## config.mk

```make
export PLATFORM = ihp-sg13g2
export DESIGN_NAME = alu_share_arbiter
export DESIGN_NICKNAME = d
export VERILOG_FILES = /design/src/rtl/alu_share_arbiter.sv
export SDC_FILE = /design/constraint.sdc
export NUM_CORES = 1
export LEC_CHECK = 0
export ABC_AREA = 0
export BUFFER_PORTS_ARGS = -buffer_cell sg13g2_buf_2
export CAP_MARGIN = 20
export CORE_AREA = 30 30 123 126
export CTS_CLUSTER_SIZE = 4
export DETAILED_ROUTE_END_ITERATION = 7
export DIE_AREA = 0 0 153 156
export GPL_ROUTABILITY_DRIVEN = 0
export PLACE_DENSITY = 0.8
export SYNTH_ARGS = -nofsm -noshare
export SYNTH_HDL_FRONTEND = slang
export SYNTH_SLANG_ARGS = --single-unit
```

## constraint.sdc

```tcl
create_clock -name clk -period 1.4 [get_ports clk]
set_input_delay 0.14 -clock clk [delete_from_list [all_inputs] [get_ports clk]]
set_output_delay 0.14 -clock clk [all_outputs]
set_load 0.01 [all_outputs]
```

## src/rtl/alu_share_arbiter.sv

```systemverilog
// -----------------------------------------------------------------------------
// alu_share_arbiter
//
// Shares one external combinational ALU between two requesters. A round-robin
// arbiter accepts one command at a time over a valid/ready handshake, registers
// the opcode and operands, presents them to the ALU for exactly one cycle,
// captures the result, and returns it over the owning requester's response
// handshake. Only one operation is in flight at any time.
//
// Ports
//   clk, rst_n                  clock, asynchronous active-low reset
//   reqN_valid/ready            command handshake for requester N (N = 0, 1)
//   reqN_op/a/b                 opcode (0 SUM, 1 SUB, 2 AND, 3 OR, 4 SHL,
//                               5 SHR, 6/7 illegal) and operands
//   rspN_valid/ready            response handshake for requester N
//   rsp_data, rsp_err           shared result bus; err flags an illegal opcode
//   alu_op/a/b, alu_r           interface to the shared combinational ALU
//   busy                        high whenever an operation is in flight
//   done_cnt                    completed response handshakes (wrapping)
// -----------------------------------------------------------------------------
module alu_share_arbiter #(
   parameter int WIDTH = 8,
   parameter int CNT_W = 16
) (
   input  logic             clk,
   input  logic             rst_n,
   input  logic             req0_valid,
   output logic             req0_ready,
   input  logic [2:0]       req0_op,
   input  logic [WIDTH-1:0] req0_a,
   input  logic [WIDTH-1:0] req0_b,
   input  logic             req1_valid,
   output logic             req1_ready,
   input  logic [2:0]       req1_op,
   input  logic [WIDTH-1:0] req1_a,
   input  logic [WIDTH-1:0] req1_b,
   output logic             rsp0_valid,
   input  logic             rsp0_ready,
   output logic             rsp1_valid,
   input  logic             rsp1_ready,
   output logic [WIDTH-1:0] rsp_data,
   output logic             rsp_err,
   output logic [2:0]       alu_op,
   output logic [WIDTH-1:0] alu_a,
   output logic [WIDTH-1:0] alu_b,
   input  logic [WIDTH-1:0] alu_r,
   output logic             busy,
   output logic [CNT_W-1:0] done_cnt
);

   typedef enum logic [1:0] {
      IDLE = 2'd0,
      EXEC = 2'd1,
      RESP = 2'd2
   } state_t;

   localparam logic [CNT_W-1:0] CNT_ONE = CNT_W'(1);

   state_t           state_q, state_d;
   logic             last_grant_q, last_grant_d;
   logic             id_q, id_d;
   logic [2:0]       op_q, op_d;
   logic [WIDTH-1:0] a_q, a_d;
   logic [WIDTH-1:0] b_q, b_d;
   logic [WIDTH-1:0] rsp_data_q, rsp_data_d;
   logic             rsp_err_q, rsp_err_d;
   logic             rsp0_valid_q, rsp0_valid_d;
   logic             rsp1_valid_q, rsp1_valid_d;
   logic [CNT_W-1:0] done_cnt_q, done_cnt_d;

   logic             grant;
   logic             req_hs;
   logic             rsp_hs;

   function automatic logic is_legal_op(input logic [2:0] op);
      return (op <= 3'd5);
   endfunction

   // Round-robin: a contested cycle goes to whoever was not served last;
   // an uncontested one goes to the only requester asking.
   always_comb begin
      grant = req1_valid;
      if (req0_valid && req1_valid) begin
         grant = ~last_grant_q;
      end
   end

   assign req0_ready = (state_q == IDLE) && !grant && req0_valid;
   assign req1_ready = (state_q == IDLE) &&  grant && req1_valid;
   assign req_hs     = req0_ready || req1_ready;

   // Only the owning requester's ready can complete a response; a ready on
   // the idle side is ignored.
   assign rsp_hs = (rsp0_valid_q && rsp0_ready) || (rsp1_valid_q && rsp1_ready);

   always_comb begin
      state_d      = state_q;
      last_grant_d = last_grant_q;
      id_d         = id_q;
      op_d         = op_q;
      a_d          = a_q;
      b_d          = b_q;
      rsp_data_d   = rsp_data_q;
      rsp_err_d    = rsp_err_q;
      rsp0_valid_d = rsp0_valid_q;
      rsp1_valid_d = rsp1_valid_q;
      done_cnt_d   = done_cnt_q;

      unique case (state_q)
         // Accept: latch the winning command
         IDLE: begin
            if (req_hs) begin
               id_d         = grant;
               last_grant_d = grant;
               op_d         = grant ? req1_op : req0_op;
               a_d          = grant ? req1_a  : req0_a;
               b_d          = grant ? req1_b  : req0_b;
               state_d      = EXEC;
            end
         end
         // Execute: ALU sees the latched operands, result captured at the edge
         EXEC: begin
            if (is_legal_op(op_q)) begin
               rsp_data_d = alu_r;
               rsp_err_d  = 1'b0;
            end else begin
               rsp_data_d = '0;
               rsp_err_d  = 1'b1;
            end
            if (id_q) begin
               rsp1_valid_d = 1'b1;
            end else begin
               rsp0_valid_d = 1'b1;
            end
            state_d = RESP;
         end
         // Respond: hold the result until the owner takes it
         RESP: begin
            if (rsp_hs) begin
               rsp0_valid_d = 1'b0;
               rsp1_valid_d = 1'b0;
               done_cnt_d   = done_cnt_q + CNT_ONE;
               state_d      = IDLE;
            end
         end
         default: begin
            state_d = IDLE;
         end
      endcase
   end

   always_ff @(posedge clk or negedge rst_n) begin
      if (!rst_n) begin
         state_q <= IDLE;
      end else begin
         state_q <= state_d;
      end
   end

   always_ff @(posedge clk or negedge rst_n) begin
      if (!rst_n) begin
         last_grant_q <= 1'b1;
         id_q         <= 1'b0;
         op_q         <= '0;
         a_q          <= '0;
         b_q          <= '0;
         rsp_data_q   <= '0;
         rsp_err_q    <= 1'b0;
         rsp0_valid_q <= 1'b0;
         rsp1_valid_q <= 1'b0;
         done_cnt_q   <= '0;
      end else begin
         last_grant_q <= last_grant_d;
         id_q         <= id_d;
         op_q         <= op_d;
         a_q          <= a_d;
         b_q          <= b_d;
         rsp_data_q   <= rsp_data_d;
         rsp_err_q    <= rsp_err_d;
         rsp0_valid_q <= rsp0_valid_d;
         rsp1_valid_q <= rsp1_valid_d;
         done_cnt_q   <= done_cnt_d;
      end
   end

   // The ALU is fed straight from the operand registers, so its inputs are
   // glitch-free and simply hold their last values outside EXEC.
   assign alu_op     = op_q;
   assign alu_a      = a_q;
   assign alu_b      = b_q;
   assign rsp_data   = rsp_data_q;
   assign rsp_err    = rsp_err_q;
   assign rsp0_valid = rsp0_valid_q;
   assign rsp1_valid = rsp1_valid_q;
   assign busy       = (state_q != IDLE);
   assign done_cnt   = done_cnt_q;

endmodule

```

==> impl_metrics.json, run 1 <==
{
  "synth.net_count": 247,
  "h-tree-depth": 3,
  "holdCritStartpoint": "alu_r[2]",
  "cts_tree": "built",
  "netlist_area_um2": 4130,
  "maxCapViolations": 0,
  "grt_overflow": 0,
  "clkTransAtPathRegs_ns": 0.05,
  "die_h_um": 156,
  "hold_viol": 0,
  "slew-limit-headroom_pct": 88.0,
  "final_common_cell": "buf_2",
  "ys_seq_elements": 50,
  "setup_violations": 0,
  "cpPeakStageDelay_ns": 0.31,
  "pin_count": 101,
  "syn_inst": 195,
  "rows": 25,
  "ff_latch_area_um2": 2450,
  "io_buffers": 100,
  "avgSynthCellArea_um2": 21.2,
  "crit_path_start": "rsp0_valid",
  "fillCellCount": 454,
  "clock-sinks": 50,
  "vias_per_cell": 5.29,
  "worst-setup-path-type": "reg -> reg",
  "dp_hpwl_mm": 7.80,
  "final_layout_size_suffix_gt1_share_pct": 36.4,
  "detail_route.first_pass.iterations": 4,
  "fin_crit_ns": 1.15,
  "rsz0062_at_grt": "no",
  "fmax_mhz": 872,
  "yosysWarnings": 1,
  "path_max_fanout": 6,
  "seq_area_frac_synth_pct": 59.3,
  "critPathLaunchType": "flip-flop",
  "cts_resized": 0,
  "fin_crit_sh_pct": 81.9,
  "drv_fanout": 0,
  "slowest_stage": "nor4_2",
  "fin_skew_ns": 0.00356,
  "synthFlopType": "dfrbpq_1",
  "outcome": "completed",
  "start_util_pct": 47.2,
  "ant_nets": 0,
  "slew_viol_final": 0,
  "cts_max_path_buffers": 2,
  "utilization_pct": 60.3,
  "fin_nets": 372,
  "worstPathArrival_ns": 1.25,
  "yosysUniqueCellTypes": 26,
  "setup_tns_ns": 0,
  "max-vdd-ir-drop_mv": 5.12,
  "track_usage_pct": 5.32,
  "wire_per_inst_um": 28.7,
  "metal3_length_mm": 4.24,
  "hp-class": "in -> reg",
  "antenna_cells": 0,
  "path_cells": "a22oi_1 > nor4_2 > nand4_1 > xnor2_1",
  "die_w_um": 153,
  "cts_setup_buffers": 0,
  "dieArea_um2": 23900,
  "p_per_area_nw_per_um2": 895,
  "area_growth_pct": 27.8,
  "grt_first_pass_wirelength_mm": 13.5,
  "multiInputGateArea_um2": 1460,
  "grt_pass1_vias": 1902,
  "cts_hold_buf": 0,
  "clockRootBuffer": "buf_4",
  "vias": 1713,
  "tapCellCount": 0,
  "drtIter0Drc": 72,
  "route.metal4.wl_um": 35,
  "drc": 0,
  "numCtsBuffers": 9,
  "grt_antenna_before_repair": 0,
  "grt_max_degree": 9,
  "cp_data_required_time_ns": 1.50,
  "wirelength_mm": 9.30,
  "crit_path_end_kind": "flip-flop",
  "rr_startpoint": "rsp0_valid",
  "leakage_uw": 0.250,
  "core_area_um2": 8750,
  "clock_latency_ns": 0.23,
  "worst-slew-pin-transition_ns": 0.300,
  "layout_common_cells": "103 x buf_2, 50 x dfrbpq_1, 33 x inv_1, 33 x mux2_1, 16 x buf_1",
  "drt-metal2-wl_mm": 5.03
}
==> kinds of logic (layout without fill, tap and decap cells) <==
group / after synthesis / in the layout / share of synthesized area (%)
AOI/OAI and AO/OA: 26 / 26 / 6.40
DFF: 50 / 50 / 59.3
xor gates and xnor gates: 16 / 16 / 5.62
and+or+nand+nor: 37 / 37 / 8.92
muxes: 33 / 33 / 14.5
buffers and inverters: 33 / 162 / 5.27
==> Yosys cell counts, types with 3 or more instances <==
cell	n	area, um2
nor3_1	5	45.4
xor2_1	7	102
nand3_1	4	36.3
inv_1	27	147
xnor2_1	9	131
mux2_1	33	599
a22oi_1	14	152
dfrbpq_1	50	2450
nor2_1	8	58.1
and4_1	3	43.5
nand2_1	7	50.8
nand4_1	3	32.7
o21ai_1	9	81.6
==> worst paths after layout <==
kind / end / cells after the start / slack (ns)
hold / removal: rsp_data[2] / 3 / 0.09
min in group asynchronous: alu_op[2] / 1 / 0.11
hold reg to reg: done_cnt[15] / 1 / 0.28
max in group asynchronous: rsp_data[3] / 3 / 0.86
setup / recovery: done_cnt[6] / 4 / 0.25
setup reg to reg: done_cnt[6] / 4 / 0.25
==> cell type report <==
cell class | instances | share of cell area (%)
clock buffer | 9 | 2.47
timing repair buffer | 119 | 19.9
multi-input combinational | 112 | 27.7
inverter | 28 | 2.92
sequential | 50 | 46.4
clock inverter | 6 | 0.618
==> worst max-delay path, delay by kind of cell, from the launching register on <==
| kind | cells | cell delay (ns) |
|---|---|---|
| and+or+nand+nor | 2 | 0.49 |
| DFF | 1 | 0.21 |
| AOI/OAI and AO/OA | 1 | 0.19 |
| xor gates and xnor gates | 1 | 0.13 |
==> registers in the layout, indices dropped and copies added, names as in the netlist <==
| signal | cells |
|---|---|
| state_q | 2 |
| rsp0_valid | 1 |
| done_cnt | 16 |
| alu_op | 3 |
| rsp_data | 8 |
| rsp_err | 1 |
| last_grant_q | 1 |
| alu_b | 8 |
| id_q | 1 |
| alu_a | 8 |
| rsp1_valid | 1 |
==> per-layer routing <==
metal / vias up / track usage (%) / part of all wire [%]
Metal2: 742 / 13.2 / 54
Metal3: 10 / 8.65 / 46
Metal4: 0 / 0 / 0.38
Metal1: 961 / - / -
Metal5: - / 0 / 0
==> metrics by stage <==
stage	cells	hold slack (ns)	setup slack, ns	power (uW)	area [um2]
global route	324	0.0666	0.120	4990	5280
detailed placement	309	0.268	0.205	4240	5120
floorplan	195	0.237	0.368	3600	4130
finish	324	0.0853	0.253	4730	5280
global placement	309	0.270	0.235	4210	5120
CTS	324	0.0719	0.239	4800	5280
==> where the power goes <==
| group | internal, uW | total [uW] | switching (uW) |
|---|---|---|---|
| Combinational | 686 | 1320 | 634 |
| Clock | 250 | 555 | 305 |
| Sequential | 2640 | 2850 | 211 |
| Total | 3580 | 4730 | 1150 |
(Power assumes the default switching activity.)
==> run 2, diff against run 1 <==
--- a/config.mk
+++ b/config.mk
@@ -8,12 +8,12 @@
 export ABC_AREA = 0
 export BUFFER_PORTS_ARGS = -buffer_cell sg13g2_buf_2
 export CAP_MARGIN = 20
-export CORE_AREA = 30 30 123 126
+export CORE_AREA = 30 30 128 131
 export CTS_CLUSTER_SIZE = 4
 export DETAILED_ROUTE_END_ITERATION = 7
-export DIE_AREA = 0 0 153 156
+export DIE_AREA = 0 0 158 161
 export GPL_ROUTABILITY_DRIVEN = 0
-export PLACE_DENSITY = 0.8
+export PLACE_DENSITY = 0.76
 export SYNTH_ARGS = -nofsm -noshare
 export SYNTH_HDL_FRONTEND = slang
 export SYNTH_SLANG_ARGS = --single-unit
==> constraint.sdc (replaced) <==
create_clock -name clk -period 1.01 [get_ports clk]
set_input_delay 0.101 -clock clk [delete_from_list [all_inputs] [get_ports clk]]
set_output_delay 0.101 -clock clk [all_outputs]
set_load 0.01 [all_outputs]
==> run 2 against run 1 <==
Sequential share of layout area down 2.9 points. Die area rose by 6.6%. Maximum frequency is 15% higher. Worst hold slack lost 0.033 ns. Cell count is 9.6% higher. Highest routed layer unchanged. Cell area up 7.1%. Flip-flop and latch count did not move. Critical path type unchanged. Critical path depth unchanged. Utilization down 1.3 points. Non-clock buffer count grew 31. Register-to-register slack worse by 0.24 ns. Largest cell class unchanged. Count of clock-buffer cells in the layout is the same.
==> impl_metrics.json, run 2 (same netlist as run 1, synthesis figures left out) <==
{
  "ant_nets": 0,
  "p_per_area_nw_per_um2": 1220,
  "die_h_um": 161,
  "grt_max_degree": 9,
  "cts_max_path_buffers": 2,
  "fin_nets": 403,
  "core_area_um2": 9580,
  "wire_per_inst_um": 28.1,
  "grt_overflow": 0,
  "worstPathArrival_ns": 1.10,
  "clock_latency_ns": 0.23,
  "ff_latch_area_um2": 2460,
  "setup_violations": 0,
  "fmax_mhz": 1000,
  "h-tree-depth": 3,
  "start_util_pct": 43.1,
  "detail_route.first_pass.iterations": 4,
  "critPathLaunchType": "flip-flop",
  "slew-limit-headroom_pct": 90.9,
  "rsz0062_at_grt": "yes",
  "drtIter0Drc": 62,
  "dp_hpwl_mm": 8.08,
  "drv_fanout": 0,
  "fin_skew_ns": 0.00647,
  "layout_common_cells": "109 x buf_2, 43 x dfrbpq_1, 37 x buf_1",
  "clkPwrFrac_pct": 11.0,
  "leakage_uw": 0.286,
  "power_switching_uw": 1690,
  "final_common_cell": "buf_2",
  "clock-sinks": 50,
  "slew_viol_final": 0,
  "io_buffers": 100,
  "rows": 26,
  "worst-setup-path-type": "reg -> reg",
  "vias_per_cell": 5.17,
  "clockRootBuffer": "buf_4",
  "die_w_um": 158,
  "largest_reg_flops": 16,
  "antenna_cells": 0,
  "track_usage_pct": 5.06,
  "cts_tree": "built",
  "pin_count": 101,
  "cts_hold_buf": 0,
  "grt_first_pass_wirelength_mm": 13.6,
  "area_growth_pct": 36.9,
  "swShare_pct": 24.5,
  "hp-class": "in -> reg",
  "whs_ns": 0.0524,
  "fillCellCount": 495,
  "setup_tns_ns": 0,
  "final_layout_size_suffix_gt1_share_pct": 40.0,
  "path_max_fanout": 8,
  "grt_pass1_vias": 1934,
  "clkTransAtPathRegs_ns": 0.05,
  "vias": 1837,
  "hold_viol": 0,
  "multiInputGateArea_um2": 1500,
  "maxCapViolations": 0,
  "tapCellCount": 0,
  "power_frac_comb_pct": 32.1,
  "fin_crit_ns": 0.997,
  "dieArea_um2": 25400,
  "cp_data_required_time_ns": 1.12,
  "utilization_pct": 59.1,
  "fin_crit_sh_pct": 98.7,
  "drc": 0,
  "grt_antenna_before_repair": 0,
  "p_int_uw": 5210,
  "crit_path_end_kind": "flip-flop",
  "worst-slew-pin-transition_ns": 0.228,
  "seq_power_share_pct": 56.9,
  "outcome": "completed",
  "max-vdd-ir-drop_mv": 9.91,
  "numCtsBuffers": 9,
  "wirelength_mm": 9.96
}
## run 2: cell count changes in the layout (fill, tap and decap cells not counted), sizes merged
| cell | change |
|---|---|
| buf | +31 |
## run 2: power by group through the flow
| stage | clock network (uW) | registers (uW) | logic [uW] |
|---|---|---|---|
| final | 762 | 3920 | 2210 |
| after detailed placement | 0 | 3950 | 2070 |
| after global placement | 0 | 3940 | 2040 |
| after CTS | 790 | 3920 | 2120 |
| after floorplan | 0 | 4070 | 927 |
| after global routing | 854 | 3980 | 2420 |
## run 2: final timing paths
kind / start / end / depth (start not counted) / slack (ns)
setup / recovery: state_q[0] / done_cnt[13] / 4 / 0.01
hold reg to reg: done_cnt[15] / done_cnt[15] / 1 / 0.29
max in group asynchronous: rst_n / rsp_err / 3 / 0.60
min in group asynchronous: rst_n / done_cnt[2] / 1 / 0.10
hold / removal: alu_r[3] / rsp_data[3] / 3 / 0.05
setup reg to reg: state_q[0] / done_cnt[13] / 4 / 0.01
## run 2: area by class of cell
class / count / share of cell area (%)
timing repair buffer: 150 / 24.3
multi-input combinational: 112 / 26.6
inverter: 28 / 2.73
sequential: 50 / 43.5
clock buffer: 9 / 2.31
clock inverter: 6 / 0.577
## run 2: stage by stage
| stage | instance area, um2 | std cells | worst slack [ns] | total power (uW) |
|---|---|---|---|---|
| after floorplan | 4140 | 195 | 0.00558 | 5000 |
| after CTS | 5460 | 339 | 0.000551 | 6830 |
| final | 5660 | 355 | 0.0128 | 6900 |
| after detailed placement | 5270 | 323 | 0.00600 | 6020 |
| after global placement | 5270 | 323 | 0.0292 | 5980 |
| after global routing | 5660 | 355 | -0.0345 | 7260 |
## run 2: what timing repair did
action                                  4_1_cts  5_1_grt
setup buffers                                 1       16
endpoints found under the hold margin         0        0
endpoints found under the setup margin        3       23
gates resized for setup                       4       15
pin swaps                                     2        6
## run 2: routing by layer
metal	track usage [%]	wire, um
Metal2	10.8	4830
Metal3	9.49	5030
Metal4	0	99
Metal5	0	0
## run 2: critical path, cell delays in order, from the launching register on
cell,delay [ns]
dfrbpq_2,0.20
nand2b_2,0.12
or3_2,0.27
nor4_2,0.17
xor2_1,0.12
==> run 3, diff against run 2 <==
--- a/config.mk
+++ b/config.mk
@@ -14,6 +14,7 @@
 export DIE_AREA = 0 0 158 161
 export GPL_ROUTABILITY_DRIVEN = 0
 export PLACE_DENSITY = 0.76
+export REMOVE_ABC_BUFFERS = 1
 export SYNTH_ARGS = -nofsm -noshare
 export SYNTH_HDL_FRONTEND = slang
 export SYNTH_SLANG_ARGS = --single-unit
==> run 3 against run 2 <==
Clock power is 2% higher. Cell count is 2.8% lower. The flow now finishes with violations (setup timing). Sequential power hardly changed. Critical path type unchanged. Via count is 2.1% lower. Flip-flop and latch count stayed put. Largest cell class unchanged. Count of clock-buffer cells in the layout stayed put.
==> impl_metrics.json, run 3 (same netlist as run 1, synthesis figures left out) <==
{
  "hold_viol": 0,
  "clkTransAtPathRegs_ns": 0.05,
  "largest_reg_flops": 16,
  "detail_route.first_pass.iterations": 4,
  "ant_nets": 0,
  "route.metal4.wl_um": 54,
  "post-place-ws_ns": -0.0195,
  "worst_slack_ns": -0.0401,
  "design_area_um2": 5580,
  "placed_area_um2": 5260,
  "p_per_area_nw_per_um2": 1220,
  "metal3_length_mm": 4.93,
  "slew-limit-headroom_pct": 91.2,
  "vias": 1798,
  "setup_violations": 1,
  "worst-setup-path-type": "reg -> reg",
  "wirelength_mm": 10.0,
  "grt_antenna_before_repair": 0,
  "io_buffers": 100,
  "drc": 0,
  "fin_skew_ns": 0.00565,
  "clockRootBuffer": "buf_4",
  "crit_path_end_kind": "flip-flop",
  "grt_first_pass_wirelength_mm": 14.2,
  "h-tree-depth": 3,
  "wire_per_inst_um": 29.1,
  "critPathLaunchType": "flip-flop",
  "dp_hpwl_mm": 8.32,
  "vias_per_cell": 5.21,
  "pin_count": 101,
  "area_growth_pct": 35.0,
  "final_layout_size_suffix_gt1_share_pct": 40.6,
  "rsz0062_at_grt": "yes",
  "layout_common_cells": "103 x buf_2, 42 x dfrbpq_1, 33 x inv_1, 33 x mux2_1, 31 x buf_1",
  "fmax_mhz": 952,
  "slew_viol_final": 0,
  "drv_fanout": 0,
  "maxCapViolations": 0,
  "core_area_um2": 9580,
  "drtIter0Drc": 77,
  "outcome": "complete, but fails checks",
  "clock_latency_ns": 0.24,
  "antenna_cells": 0,
  "worstPathArrival_ns": 1.16,
  "fin_crit_ns": 1.05,
  "final_common_cell": "buf_2",
  "dieArea_um2": 25400,
  "drt-metal2-wl_mm": 5.06,
  "leakage_uw": 0.290,
  "p_total_uw": 6810,
  "track_usage_pct": 5.33,
  "hp-class": "in -> reg",
  "path_max_fanout": 8,
  "grt_overflow": 0,
  "setup_tns_ns": -0.0401,
  "failed_checks": "setup timing",
  "fillCellCount": 495,
  "cts_tree": "built",
  "grt_pass1_vias": 1982,
  "worst-slew-pin-transition_ns": 0.221,
  "rows": 26,
  "die_h_um": 161,
  "grt_max_degree": 9,
  "start_util_pct": 43.1,
  "die_w_um": 158,
  "clock-sinks": 50,
  "fin_crit_sh_pct": 104,
  "cts_max_path_buffers": 2,
  "fin_nets": 393,
  "tapCellCount": 0,
  "max-vdd-ir-drop_mv": 15.6,
  "cp_data_required_time_ns": 1.12,
  "numCtsBuffers": 9
}
[run 3: critical path, cell delays in order, from the launching register on]
cell	delay [ns]
dfrbpq_2	0.20
nand2b_2	0.12
or3_2	0.28
nor4_2	0.18
xor2_1	0.15
[run 3: area by class of cell]
| type | instances | area [um2] | share of cell area, % |
|---|---|---|---|
| clock buffers | 9 | 131 | 2.34 |
| clock inverters | 6 | 32.7 | 0.586 |
| inverters | 28 | 154 | 2.77 |
| multi-input cells | 112 | 1510 | 27.1 |
| flip-flops and latches | 50 | 2460 | 44.2 |
| repair buffers | 140 | 1280 | 23.0 |
[run 3: final timing paths]
| kind | start | to | slack [ns] | cells past startpoint |
|---|---|---|---|---|
| setup reg to reg | state_q[0] | done_cnt[13] | -0.04 | 4 |
| min in group asynchronous | rst_n | alu_b[6] | 0.10 | 1 |
| setup / recovery | state_q[0] | done_cnt[13] | -0.04 | 4 |
| hold / removal | alu_r[1] | rsp_data[1] | 0.04 | 3 |
| hold reg to reg | done_cnt[15] | done_cnt[15] | 0.28 | 1 |
| max in group asynchronous | rst_n | done_cnt[5] | 0.58 | 3 |
[run 3: report_power, final]
group	switching [uW]	internal, uW
Sequential	256	3680
Combinational	986	1100
Clock	432	346
[run 3: repair_timing]
item	in CTS	in global routing
cloned	0	0
pin swaps	1	9
hold buffers	0	0
setup buffers	4	5
endpoints found under the hold margin	0	0
endpoints found under the setup margin	8	14
resized for setup	10	12
[run 3: through the flow]
step,cells,utilization (%),hold slack (ns)
6_report,345,58.2,0.0396
3_5_place_dp,322,54.9,0.272
3_3_place_gp,322,54.9,0.270
5_1_grt,345,58.2,0.0191
2_1_floorplan,190,-,0.198
4_1_cts,341,57.3,0.0269
[run 3: per-layer routing]
metal	GRT usage, %	vias up	part of all wire (%)
Metal2	12.1	782	50
Metal4	0	0	0.54
Metal3	9.43	12	49
Metal5	0	-	0
Metal1	-	1004	-
